**src/rtl/arm_pkg.sv**
```systemverilog
// Shared definitions for the fetch side of the pipeline: fetch FSM states and
// architectural constants used when sequencing instruction memory.
package arm_pkg;

  typedef enum logic [1:0] {
    FS_BOOT = 2'd0,
    FS_RUN  = 2'd1,
    FS_HALT = 2'd2
  } fetch_state_e;

  localparam logic [31:0] ARM_NOP    = 32'h0;
  localparam logic [31:0] WORD_BYTES = 32'd4;

endpackage : arm_pkg

```
**src/rtl/fetch_sequencer.sv**
```systemverilog
// IF-stage sequencer: owns the PC, holds imem in reset while it loads, then
// fetches one word per cycle into the IF/ID register under stall/flush/halt control.
module fetch_sequencer
  import arm_pkg::*;
#(
  parameter logic [31:0] RESET_PC    = 32'h0,
  parameter int          BOOT_CYCLES = 2,
  parameter int          CNT_W       = 16
) (
  input  logic             clk,
  input  logic             rst_n,
  input  logic             stall,
  input  logic             branch_taken,
  input  logic [31:0]      branch_addr,
  input  logic             halt_req,
  input  logic             resume_req,
  output logic [31:0]      imem_addr,
  output logic             imem_rst,
  input  logic [31:0]      imem_instr,
  output logic [31:0]      if_pc,
  output logic [31:0]      if_instr,
  output logic             if_valid,
  output logic             halted,
  output logic [CNT_W-1:0] fetch_count
);

  localparam int             BW        = (BOOT_CYCLES > 1) ? $clog2(BOOT_CYCLES) : 1;
  localparam logic [BW-1:0]  BOOT_LAST = BW'(BOOT_CYCLES - 1);

  fetch_state_e  state;
  logic [BW-1:0] boot_cnt;
  logic [31:0]   pc;
  logic [31:0]   pc_plus4;

  // Redirect targets are word aligned; the low address bits are dropped on purpose.
  logic unused_branch_lsbs;
  assign unused_branch_lsbs = ^branch_addr[1:0];

  assign pc_plus4  = pc + WORD_BYTES;
  assign imem_addr = pc;
  assign imem_rst  = (state == FS_BOOT);
  assign halted    = (state == FS_HALT);

  // NOTE: every register here is a flop updated with <=, so all branches of the
  // case read the pre-edge values of pc/state regardless of statement order.
  always_ff @(posedge clk or negedge rst_n) begin
    if (!rst_n) begin
      state       <= FS_BOOT;
      boot_cnt    <= '0;
      pc          <= RESET_PC;
      if_pc       <= 32'h0;
      if_instr    <= ARM_NOP;
      if_valid    <= 1'b0;
      fetch_count <= '0;
    end else begin
      case (state)
        FS_BOOT: begin
          boot_cnt <= boot_cnt + BW'(1);
          if (boot_cnt == BOOT_LAST) state <= FS_RUN;
        end

        FS_RUN: begin
          if (branch_taken) begin
            // Redirect wins over halt and stall; a concurrent halt is dropped.
            pc       <= {branch_addr[31:2], 2'b00};
            if_pc    <= 32'h0;
            if_instr <= ARM_NOP;
            if_valid <= 1'b0;
          end else if (halt_req) begin
            state    <= FS_HALT;
            if_pc    <= 32'h0;
            if_instr <= ARM_NOP;
            if_valid <= 1'b0;
          end else if (!stall) begin
            pc          <= pc_plus4;
            if_pc       <= pc_plus4;
            if_instr    <= imem_instr;
            if_valid    <= 1'b1;
            fetch_count <= fetch_count + CNT_W'(1);
          end
        end

        FS_HALT: begin
          // pc keeps the unfetched address so resume refetches it.
          if (resume_req && !halt_req) state <= FS_RUN;
        end

        default: state <= FS_BOOT;
      endcase
    end
  end

endmodule : fetch_sequencer
```
**config.mk**
```make
export PLATFORM = asap7
export DESIGN_NAME = fetch_sequencer
export DESIGN_NICKNAME = d
export VERILOG_FILES = /design/src/rtl/arm_pkg.sv /design/src/rtl/fetch_sequencer.sv
export SDC_FILE = /design/constraint.sdc
export NUM_CORES = 1
export LEC_CHECK = 0
export ABC_AREA = 1
export BUFFER_PORTS_ARGS = -buffer_cell BUFx3_ASAP7_75t_R
export CORE_ASPECT_RATIO = 1.75
export CORE_MARGIN = 1
export CORE_UTILIZATION = 35
export CORNER = WC
export DETAILED_ROUTE_END_ITERATION = 7
export SLEW_MARGIN = 30
export SYNTH_ARGS = -nofsm -noshare
export SYNTH_HDL_FRONTEND = slang
export SYNTH_SLANG_ARGS = --single-unit
export TNS_END_PERCENT = 30
```
**constraint.sdc**
```tcl
# times in ps, capacitances in fF
create_clock -name clk -period 526 [get_ports clk]
set_input_delay 131.5 -clock clk [delete_from_list [all_inputs] [get_ports clk]]
set_output_delay 131.5 -clock clk [all_outputs]
set_load 10 [all_outputs]
```
==> impl_metrics.sql, run 1 <==
INSERT INTO impl_metrics (metric_group, metric, value, unit) VALUES
('outcome', 'status', 'finished clean', ''),
('grt', 'grtUsagem3', '18.2', '%'),
('sta', 'transition_at_the_pin_with_the_smallest_max_transition_slack', '203', 'ps'),
('clock_network', 'holdBufCountCts', '0', ''),
('setup_path', 'setup.worst_path.class', 'flip-flop to flip-flop', ''),
('drt', 'first_pass_iters', '3', ''),
('logic_synthesis', 'syn_area_per_cell', '0.144', 'sq um'),
('worst_hold_path', 'timing.hold.worst.class', 'input pin to asynchronous set/reset pin', ''),
('sta', 'final.setup.tns', '0', 'ps'),
('clock_network', 'clock_pin_slew_on_the_worst_setup_and_hold_paths', '31', 'ps'),
('flow_run', 'drv_cap', '0', ''),
('clock_network', 'level_count_of_the_clock_h_tree', '3', ''),
('floorplanning', 'floorplan.initialDensity', '35.5', '%'),
('sta', 'final_hold_viol_count', '0', ''),
('sta', 'rsz0062_at_grt', 'false', ''),
('grt', 'layer_with_the_highest_usage_after_global_routing', 'M3', ''),
('clock_network', 'cts_resized', '0', ''),
('final_layout', 'synthToLayoutAreaGrowth', '28.7', '%'),
('placement', 'postPlaceCellArea', '117', 'sq um'),
('sta', 'max_freq', '2.13', 'GHz'),
('clock_network', 'clock_tree_from_tritoncts', 'built', ''),
('setup_path', 'critical_path.max_stage_delay', '121', 'ps'),
('grt', 'track_usage', '8.23', '%'),
('pwr', 'ir_drop', '0.00247', 'V'),
('final_layout', 'layout.nets', '1005', ''),
('final_layout', 'design_area', '120', 'sq um'),
('setup_path', 'critPathCaptureType', 'flip-flop', ''),
('floorplanning', 'die_height', '23.6', 'microns'),
('drt', 'detail_route.wl_per_cell', '2.05', 'microns'),
('grt', 'groute.layer.m4.usage', '2.32', '%'),
('logic_synthesis', 'synthesized_instance_count', '647', ''),
('setup_path', 'r2r_slack', '58', 'ps'),
('final_layout', 'antennaDiodeCount', '0', ''),
('clock_network', 'tritoncts.num_buffers', '9', ''),
('logic_synthesis', 'synth.largest_area_cell', 'DFFASRHQNx1', ''),
('placement', 'port_buffers', '178', ''),
('logic_synthesis', 'synth.lib_cells_used.distinct', '31', ''),
('drt', 'first_iter_violations', '71', ''),
('sta', 'maxSlewHeadroom', '36.6', '%'),
('setup_path', 'regToRegEndpoint', 'if_pc[31]$_DFFE_PN0P_', ''),
('floorplanning', 'design.core.area', '261', 'sq um'),
('clock_network', 'max_buffers_root_to_sink', '2', ''),
('placement', 'detailedPlacementHpwl', '1780', 'microns'),
('drt', 'finalWirelength', '2260', 'microns'),
('clock_network', 'worst_skew_pair.late_latency', '83', 'ps'),
('setup_path', 'worst-endpoint-arrival', '511', 'ps'),
('logic_synthesis', 'ys_top_cells_by_area', 'DFFASRHQNx1 (46%), NAND2x1 (6.3%), AO22x1 (6.1%)', ''),
('grt', 'pin_count_of_the_biggest_net_entering_global_routing', '42', ''),
('placement', 'place.gp.congestion', '0.556', ''),
('clock_network', 'post_cts.repair.setup_buffers', '0', ''),
('grt', 'grt_pass1_vias', '6355', ''),
('setup_path', 'critical_path.n_buffers_inverters', '0', ''),
('logic_synthesis', 'yosys.area.top_type_share', '45.7', '%'),
('floorplanning', 'die_width', '14.3', 'microns'),
('drt', 'route.detailed.drc', '0', ''),
('setup_path', 'cp.required', '568', 'ps'),
('drt', 'drt-vias-per-instance', '6.08', ''),
('placement', 'placedCellCount', '1082', ''),
('clock_network', 'cts.sink_count', '112', ''),
('logic_synthesis', 'ys_warn_count', '1', ''),
('pwr', 'leakagePower', '1220', 'nW'),
('drt', 'antenna_left', '0', ''),
('sta', 'report.final.slew_viol_count', '0', ''),
('floorplanning', 'fp.dieArea', '337', 'sq um'),
('grt', 'use_m2', '16.3', '%'),
('floorplanning', 'rows', '79', ''),
('drt', 'total_number_of_vias', '6679', ''),
('setup_path', 'crit_path_max_fanout', '10', ''),
('clock_network', 'cts_root_buffer', 'BUFx8', ''),
('setup_path', 'critical_path.reg2reg.startpoint', 'imem_addr[3]$_DFFE_PN0P_', ''),
('logic_synthesis', 'synthesis.area', '92.9', 'sq um');
cell usage after synthesis:
| library cell | number |
|---|---|
| DFFASRHQNx1 | 112 |
| AND4x1 | 6 |
| XOR2x1 | 2 |
| AO22x2 | 5 |
| AOI211x1 | 1 |
| NOR3x1 | 8 |
| AO22x1 | 43 |
| XNOR2x2 | 1 |
| BUFx3 | 12 |
| INVx2 | 6 |
| OA21x2 | 9 |
| OAI21x1 | 44 |
| TIELOx1 | 1 |
| AOI21x1 | 20 |
| AOI22x1 | 4 |
| AND2x2 | 10 |
| NOR2x1 | 56 |
| AO32x1 | 1 |
| INVx1 | 123 |
| AO21x1 | 15 |
| NOR2x2 | 4 |
| XOR2x2 | 24 |
| BUFx2 | 22 |
| OR2x2 | 6 |
| NAND2x1 | 67 |
| TIEHIx1 | 1 |
| NAND2x2 | 8 |
| AND3x1 | 7 |
| OAI22x1 | 21 |
| OR3x1 | 1 |
| NAND3x1 | 7 |
power by group:
group,leakage [nW],switching [mW],internal [mW]
logic,933,0.451,0.209
registers,237,0.0608,0.252
clock network,46.0,0.0693,0.0626
cell usage in the layout, fill, tap and decap left out, types with 8 or more instances in the layout:
cell type and count:
OAI21x1 44, INVx1 121, TIEHIx1 112, AND2x2 10, AOI21x1 20, NOR2x1 56
OAI22x1 21, BUFx2 9, NAND2x1 67, INVx2 8, BUFx3 185, NOR3x1 8
NAND2x2 8, BUFx8 10, DFFASRHQNx1 112, XOR2x2 24, OA21x2 9, AO22x1 43
AO21x1 15
cell families (layout without fill, tap and decap cells):
kind of cell | after synthesis | count (layout) | synth area share, %
AND/OR/NAND/NOR | 180 | 180 | 19.0
AO/OA/AOI/OAI | 163 | 163 | 21.5
buffers and inverters | 163 | 342 | 9.02
flip-flops | 112 | 112 | 45.7
XOR/XNOR | 27 | 27 | 4.69
other | 2 | 116 | 0.0941
layout make-up:
| cell class | instances | area (sq um) |
|---|---|---|
| flip-flops and latches | 112 | 42.5 |
| multi-input cells | 370 | 42.0 |
| clock inverters | 4 | 0.437 |
| tie cells | 116 | 5.07 |
| inverters | 129 | 5.76 |
| fillers | 1403 | 142 |
| clock buffers | 12 | 2.03 |
| repair buffers | 197 | 17.3 |
| well taps | 158 | 4.61 |
per-layer routing:
layer | share of wire [%] | wire [microns]
M2 | 36 | 815
M3 | 53 | 1200
M4 | 6.2 | 139
M5 | 4.4 | 99
M6 | 0 | 0
M7 | 0 | 0
how the worst max path moves through the flow:
stage / depth (start not counted) / to / start
after CTS: 8 / if_pc[31]$_DFFE_PN0P_ / imem_addr[3]$_DFFE_PN0P_
after global routing: 8 / if_pc[31]$_DFFE_PN0P_ / imem_addr[3]$_DFFE_PN0P_
after floorplan: 8 / if_pc[31]$_DFFE_PN0P_ / imem_addr[14]$_DFFE_PN0P_
after global placement: 8 / imem_addr[30]$_DFFE_PN0P_ / imem_addr[3]$_DFFE_PN0P_
final: 8 / if_pc[31]$_DFFE_PN0P_ / imem_addr[3]$_DFFE_PN0P_
after detailed placement: 8 / imem_addr[30]$_DFFE_PN0P_ / imem_addr[3]$_DFFE_PN0P_
sequential cells by signal (all words and copies together), names as in the netlist:
signal       flops
imem_addr       30
state            2
if_pc           30
if_instr        32
if_valid         1
boot_cnt         1
fetch_count     16
stage by stage:
step	setup WS (ps)	hold slack (ps)	total power, mW	util (%)
4_1_cts	56.6	50.8	1.12	45.7
2_1_floorplan	83.7	79.0	0.830	-
6_report	57.6	50.7	1.11	45.7
3_5_place_dp	62.7	83.3	0.983	44.8
3_3_place_gp	62.5	82.7	0.981	44.8
5_1_grt	35.6	46.5	1.15	45.7
Power figures use the tool's default switching activity.
==> inputs of run 2 (changes only) <==
- CORE_UTILIZATION: 35 -> 55
- PLACE_DENSITY: unset -> 0.83
==> run 2 against run 1 <==
Against the previous run:
- final cell count decreased by 2.8%
- sequential cell count stayed put
- non-clock buffer count is 2 higher
- clock power down 18%
- combinational power about the same
- maximum frequency shrank 8.3%
- count of clock-buffer cells in the layout unchanged
==> impl_metrics.sql, run 2 (synthesis gave the netlist of run 1 again) <==
INSERT INTO impl_metrics (metric_group, metric, value, unit) VALUES
('outcome', 'status', 'finished clean', ''),
('final_layout', 'layout_common_cells', 'BUFx3 (179), INVx1 (121), DFFASRHQNx1 (112), TIEHIx1 (112), NAND2x1 (67)', ''),
('grt', 'pin_count_of_the_biggest_net_entering_global_routing', '65', ''),
('pwr', 'p_total', '1.08', 'mW'),
('floorplanning', 'design.core.area', '166', 'sq um'),
('final_layout', 'fill_count', '929', ''),
('setup_path', 'timing.critical_path.from_type', 'flip-flop', ''),
('sta', 'final.setup.tns', '0', 'ps'),
('floorplanning', 'fp.dieArea', '227', 'sq um'),
('floorplanning', 'die_height', '19.2', 'microns'),
('clock_network', 'clock_tree_from_tritoncts', 'built', ''),
('floorplanning', 'floorplan.initialDensity', '55.9', '%'),
('setup_path', 'critical_path.reg2reg.startpoint', 'state[0]$_DFFE_PN0P_', ''),
('clock_network', 'cts_resized', '0', ''),
('drt', 'first_pass_iters', '4', ''),
('floorplanning', 'rows', '63', ''),
('sta', 'fin_skew', '8.09', 'ps'),
('placement', 'postPlaceCellArea', '116', 'sq um'),
('sta', 'transition_at_the_pin_with_the_smallest_max_transition_slack', '184', 'ps'),
('clock_network', 'max_buffers_root_to_sink', '2', ''),
('drt', 'route.detailed.drc', '0', ''),
('setup_path', 'worst-endpoint-arrival', '574', 'ps'),
('clock_network', 'tritoncts.num_buffers', '9', ''),
('sta', 'rsz0062_at_grt', 'false', ''),
('drt', 'wl_m4', '183', 'microns'),
('flow_run', 'drv_cap', '0', ''),
('drt', 'route.layer.m2.wl', '629', 'microns'),
('grt', 'grt.overflow.total', '0', ''),
('sta', 'period_share', '97.1', '%'),
('setup_path', 'setup.worst_path.class', 'flip-flop to flip-flop', ''),
('drt', 'antenna_left', '0', ''),
('placement', 'port_buffers', '178', ''),
('grt', 'track_usage', '11.2', '%'),
('sta', 'worst_hold_slack_after_final_layout', '44.7', 'ps'),
('drt', 'finalWirelength', '2040', 'microns'),
('final_layout', 'layout.core_utilization', '71.4', '%'),
('final_layout', 'antennaDiodeCount', '0', ''),
('pwr', 'ir_drop', '0.00362', 'V'),
('pwr', 'p_per_area', '9110', 'nW/um^2'),
('setup_path', 'destination_of_the_critical_timing_path', 'if_pc[23]$_DFFE_PN0P_', ''),
('final_layout', 'layout-drive-gt1-share', '30.7', '%'),
('drt', 'detail_route.wl_per_cell', '1.91', 'microns'),
('clock_network', 'worst_skew_pair.late_latency', '100', 'ps'),
('sta', 'max_freq', '1.96', 'GHz'),
('sta', 'report.final.slew_viol_count', '0', ''),
('final_layout', 'mostFrequentLayoutCell', 'BUFx3', ''),
('clock_network', 'post_cts.repair.setup_buffers', '0', ''),
('pwr', 'leakagePower', '1220', 'nW'),
('floorplanning', 'die_width', '11.8', 'microns'),
('sta', 'timing.final.setup_violations', '0', ''),
('setup_path', 'crit_path_max_fanout', '16', ''),
('setup_path', 'r2r_slack', '15', 'ps'),
('final_layout', 'max_flop_register', 'if_instr', ''),
('worst_hold_path', 'timing.hold.worst.class', 'input pin to asynchronous set/reset pin', ''),
('sta', 'maxSlewHeadroom', '42.4', '%'),
('placement', 'pre_cts_slack', '32.6', 'ps'),
('sta', 'final_hold_viol_count', '0', ''),
('setup_path', 'launching_instance_or_port_of_the_critical_path', 'state[0]$_DFFE_PN0P_', ''),
('final_layout', 'final_cells', '1067', ''),
('grt', 'wire_length_of_the_first_global_routing_pass', '3210', 'microns'),
('drt', 'first_iter_violations', '126', ''),
('sta', 'final_period_minus_worst_setup_slack', '511', 'ps'),
('final_layout', 'layout.nets', '1007', ''),
('final_layout', 'synthToLayoutAreaGrowth', '27.7', '%'),
('setup_path', 'critPathCaptureType', 'flip-flop', ''),
('drt', 'routed-wl-m3', '1110', 'microns'),
('clock_network', 'cts_root_buffer', 'BUFx4', ''),
('final_layout', 'design_area', '119', 'sq um'),
('clock_network', 'level_count_of_the_clock_h_tree', '3', ''),
('placement', 'placedCellCount', '1050', ''),
('floorplanning', 'io_pins', '185', ''),
('placement', 'place.gp.congestion', '0.553', ''),
('final_layout', 'largest_reg_flops', '32', ''),
('setup_path', 'ff_to_ff_path_depth', '6', ''),
('setup_path', 'cp.required', '589', 'ps'),
('clock_network', 'cts.sink_count', '112', ''),
('clock_network', 'holdBufCountCts', '0', ''),
('drt', 'total_number_of_vias', '6698', ''),
('clock_network', 'clock_pin_slew_on_the_worst_setup_and_hold_paths', '47', 'ps'),
('sta', 'final.setup.worst_slack', '15.2', 'ps'),
('grt', 'grt_pass1_vias', '6449', ''),
('placement', 'detailedPlacementHpwl', '1640', 'microns'),
('setup_path', 'regToRegEndpoint', 'if_pc[23]$_DFFE_PN0P_', ''),
('drt', 'drt-vias-per-instance', '6.28', '');
[run 2: metal layers]
metal  global-route usage [%]  up-vias  share of wire, %
M7                          0        -                 0
M5                       4.48        2               5.8
M3                       24.9      405                54
M1                          -     2514                 -
M6                          0        0                 0
M2                       22.2     3658                31
M4                       2.81      119               9.0
[run 2: worst min path at each step]
stage                                      from                         end  slack, ps  cells after the start
after CTS                                 rst_n  fetch_count[4]$_DFFE_PN0P_         50                      1
after global routing                      rst_n  fetch_count[5]$_DFFE_PN0P_         37                      2
after detailed placement  if_pc[27]$_DFFE_PN0P_       if_pc[27]$_DFFE_PN0P_         83                      1
final                                     rst_n  fetch_count[4]$_DFFE_PN0P_         45                      2
after global placement    if_pc[29]$_DFFE_PN0P_       if_pc[29]$_DFFE_PN0P_         82                      1
after floorplan           if_pc[19]$_DFFE_PN0P_       if_pc[19]$_DFFE_PN0P_         79                      1
[run 2: cell type report]
type / instances / area, sq um / area share [%]
clock buffers: 12 / 1.50 / 1.27
clock inverters: 3 / 0.277 / 0.233
inverters: 129 / 5.76 / 4.85
multi-input cells: 370 / 42.0 / 35.4
flip-flops and latches: 112 / 42.5 / 35.8
well taps: 126 / 3.67 / 3.10
tie cells: 116 / 5.07 / 4.28
repair buffers: 199 / 17.9 / 15.1
[run 2: critical path, stage by stage, from the launching register on]
cell	delay [ps]
DFFASRHQNx1	114
INVx2	25
NAND2x1	29
INVx1	27
AND3x1	106
INVx2	111
OAI22x1	49
[run 2: report_power, final]
group	switching (mW)	internal [mW]
combinational	0.450	0.208
clock	0.0636	0.0443
sequential	0.0621	0.251
total	0.576	0.504
==> inputs of run 3 (changes only) <==
- CORE_ASPECT_RATIO: 1.75 -> unset
==> run 3 against run 2 <==
Against the previous run:
- power shrank 0.28%
- sequential share of layout area grew 0.31 points
- sequential power is essentially flat
- first-iteration DRC count grew 28%
- final cell count shrank 3.3%
- sequential cell count is the same
- worst hold slack lost 0.91 ps
- non-clock buffer count shrank 4
- largest cell class unchanged
==> impl_metrics.sql, run 3 (synthesis gave the netlist of run 1 again) <==
INSERT INTO impl_metrics (metric_group, metric, value, unit) VALUES
('final_layout', 'area.sequential', '42.5', 'sq um'),
('drt', 'antenna_left', '0', ''),
('clock_network', 'cts.sink_count', '112', ''),
('clock_network', 'max_buffers_root_to_sink', '2', ''),
('grt', 'grt_pass1_vias', '6166', ''),
('final_layout', 'fill_count', '911', ''),
('clock_network', 'cts_root_buffer', 'BUFx4', ''),
('floorplanning', 'design.core.area', '164', 'sq um'),
('sta', 'maxSlewHeadroom', '36.0', '%'),
('worst_hold_path', 'timing.hold.worst.class', 'input pin to asynchronous set/reset pin', ''),
('setup_path', 'cp.required', '593', 'ps'),
('final_layout', 'multiInputGateArea', '42.0', 'sq um'),
('final_layout', 'layout-drive-gt1-share', '30.5', '%'),
('sta', 'fin_skew', '8.44', 'ps'),
('outcome', 'status', 'finished clean', ''),
('grt', 'grt.overflow.total', '0', ''),
('drt', 'drt-vias-per-instance', '6.48', ''),
('final_layout', 'layout.core_utilization', '71.5', '%'),
('drt', 'total_number_of_vias', '6689', ''),
('placement', 'place.gp.congestion', '0.565', ''),
('final_layout', 'layout.nets', '1003', ''),
('final_layout', 'mostFrequentLayoutCell', 'BUFx3', ''),
('clock_network', 'level_count_of_the_clock_h_tree', '3', ''),
('pwr', 'p_total', '1.08', 'mW'),
('setup_path', 'crit_path_max_fanout', '10', ''),
('clock_network', 'clock_pin_slew_on_the_worst_setup_and_hold_paths', '52', 'ps'),
('flow_run', 'drv_cap', '0', ''),
('drt', 'finalWirelength', '1980', 'microns'),
('floorplanning', 'rows', '47', ''),
('clock_network', 'cts_resized', '0', ''),
('setup_path', 'setup.worst_path.class', 'flip-flop to flip-flop', ''),
('placement', 'postPlaceCellArea', '115', 'sq um'),
('drt', 'route.layer.m2.wl', '703', 'microns'),
('sta', 'final_hold_viol_count', '0', ''),
('drt', 'wl_m4', '217', 'microns'),
('sta', 'rsz0062_at_grt', 'false', ''),
('grt', 'track_usage', '10.8', '%'),
('final_layout', 'largest_reg_flops', '32', ''),
('final_layout', 'antennaDiodeCount', '0', ''),
('floorplanning', 'fp.dieArea', '225', 'sq um'),
('sta', 'final.setup.tns', '0', 'ps'),
('floorplanning', 'io_pins', '185', ''),
('grt', 'pin_count_of_the_biggest_net_entering_global_routing', '54', ''),
('final_layout', 'layout_common_cells', 'BUFx3 (177), INVx1 (121), DFFASRHQNx1 (112), TIEHIx1 (112), NAND2x1 (67)', ''),
('final_layout', 'design_area', '118', 'sq um'),
('drt', 'first_pass_iters', '4', ''),
('drt', 'detail_route.wl_per_cell', '1.91', 'microns'),
('sta', 'report.final.slew_viol_count', '0', ''),
('final_layout', 'max_flop_register', 'if_instr', ''),
('sta', 'transition_at_the_pin_with_the_smallest_max_transition_slack', '205', 'ps'),
('setup_path', 'critPathCaptureType', 'flip-flop', ''),
('drt', 'first_iter_violations', '161', ''),
('pwr', 'p_per_area', '9160', 'nW/um^2'),
('sta', 'period_share', '89.6', '%'),
('sta', 'max_freq', '2.12', 'GHz'),
('final_layout', 'synthToLayoutAreaGrowth', '26.6', '%'),
('drt', 'routed-wl-m3', '929', 'microns'),
('sta', 'worst_hold_slack_after_final_layout', '43.8', 'ps'),
('clock_network', 'post_cts.repair.setup_buffers', '0', ''),
('clock_network', 'tritoncts.num_buffers', '9', ''),
('clock_network', 'worst_skew_pair.late_latency', '100', 'ps'),
('pwr', 'ir_drop', '0.00272', 'V'),
('grt', 'wire_length_of_the_first_global_routing_pass', '3090', 'microns'),
('drt', 'route.detailed.drc', '0', ''),
('clock_network', 'holdBufCountCts', '0', ''),
('placement', 'port_buffers', '178', ''),
('setup_path', 'timing.critical_path.from_type', 'flip-flop', ''),
('floorplanning', 'die_width', '15.0', 'microns'),
('setup_path', 'worst-endpoint-arrival', '538', 'ps'),
('sta', 'timing.final.setup_violations', '0', ''),
('placement', 'detailedPlacementHpwl', '1550', 'microns'),
('floorplanning', 'die_height', '15.0', 'microns'),
('floorplanning', 'floorplan.initialDensity', '56.5', '%'),
('pwr', 'leakagePower', '1200', 'nW'),
('clock_network', 'clock_tree_from_tritoncts', 'built', ''),
('sta', 'final_period_minus_worst_setup_slack', '471', 'ps');
==> run 3: path summary, 6_finish.rpt <==
| check | from | endpoint | slack (ps) | depth (start not counted) |
|---|---|---|---|---|
| setup / recovery | imem_addr[3]$_DFFE_PN0P_ | imem_addr[30]$_DFFE_PN0P_ | 55 | 8 |
| hold / removal | rst_n | imem_addr[31]$_DFFE_PN0P_ | 44 | 1 |
| setup reg to reg | imem_addr[3]$_DFFE_PN0P_ | imem_addr[30]$_DFFE_PN0P_ | 55 | 8 |
| hold reg to reg | if_pc[27]$_DFFE_PN0P_ | if_pc[27]$_DFFE_PN0P_ | 81 | 1 |
| max in group asynchronous | rst_n | imem_addr[7]$_DFFE_PN0P_ | 331 | 2 |
| min in group clk | imem_instr[16] | if_instr[16]$_DFFE_PN0P_ | 51 | 2 |
==> run 3: power by group <==
part / total [mW] / internal [mW] / leakage (nW) / switching, mW
sequential: 0.314 / 0.251 / 237 / 0.0627
combinational: 0.655 / 0.209 / 932 / 0.445
clock: 0.108 / 0.0368 / 30.3 / 0.0715
==> run 3: cell type report <==
cell class,instances,share of cell area [%]
clock buffers,10,0.929
inverters,129,4.89
flip-flops and latches,112,36.1
well taps,94,2.33
multi-input cells,370,35.7
clock inverters,6,1.13
tie cells,116,4.31
repair buffers,195,14.6
==> run 3: worst max-delay path: stages (launching register included) <==
cell	delay (ps)
DFFASRHQNx1	127
NOR2x2	49
NAND2x2	39
NOR2x2	54
NAND2x2	59
NOR2x2	38
INVx2	22
AOI21x1	18
OAI22x1	28
==> run 3: metal layers <==
layer	vias to the layer above	part of all wire (%)	GRT usage [%]
M2	3555	36	25.0
M7	-	0	0
M4	137	11	2.74
M6	0	0	0
M3	490	47	20.7
M5	0	6.3	4.80
M1	2507	-	-
==> run 3: through the flow <==
stage | cells | worst slack, ps
2_1_floorplan | 761 | 83.7
3_3_place_gp | 1016 | 52.2
3_5_place_dp | 1016 | 45.4
4_1_cts | 1032 | 52.8
5_1_grt | 1032 | 36.2
6_report | 1032 | 54.7
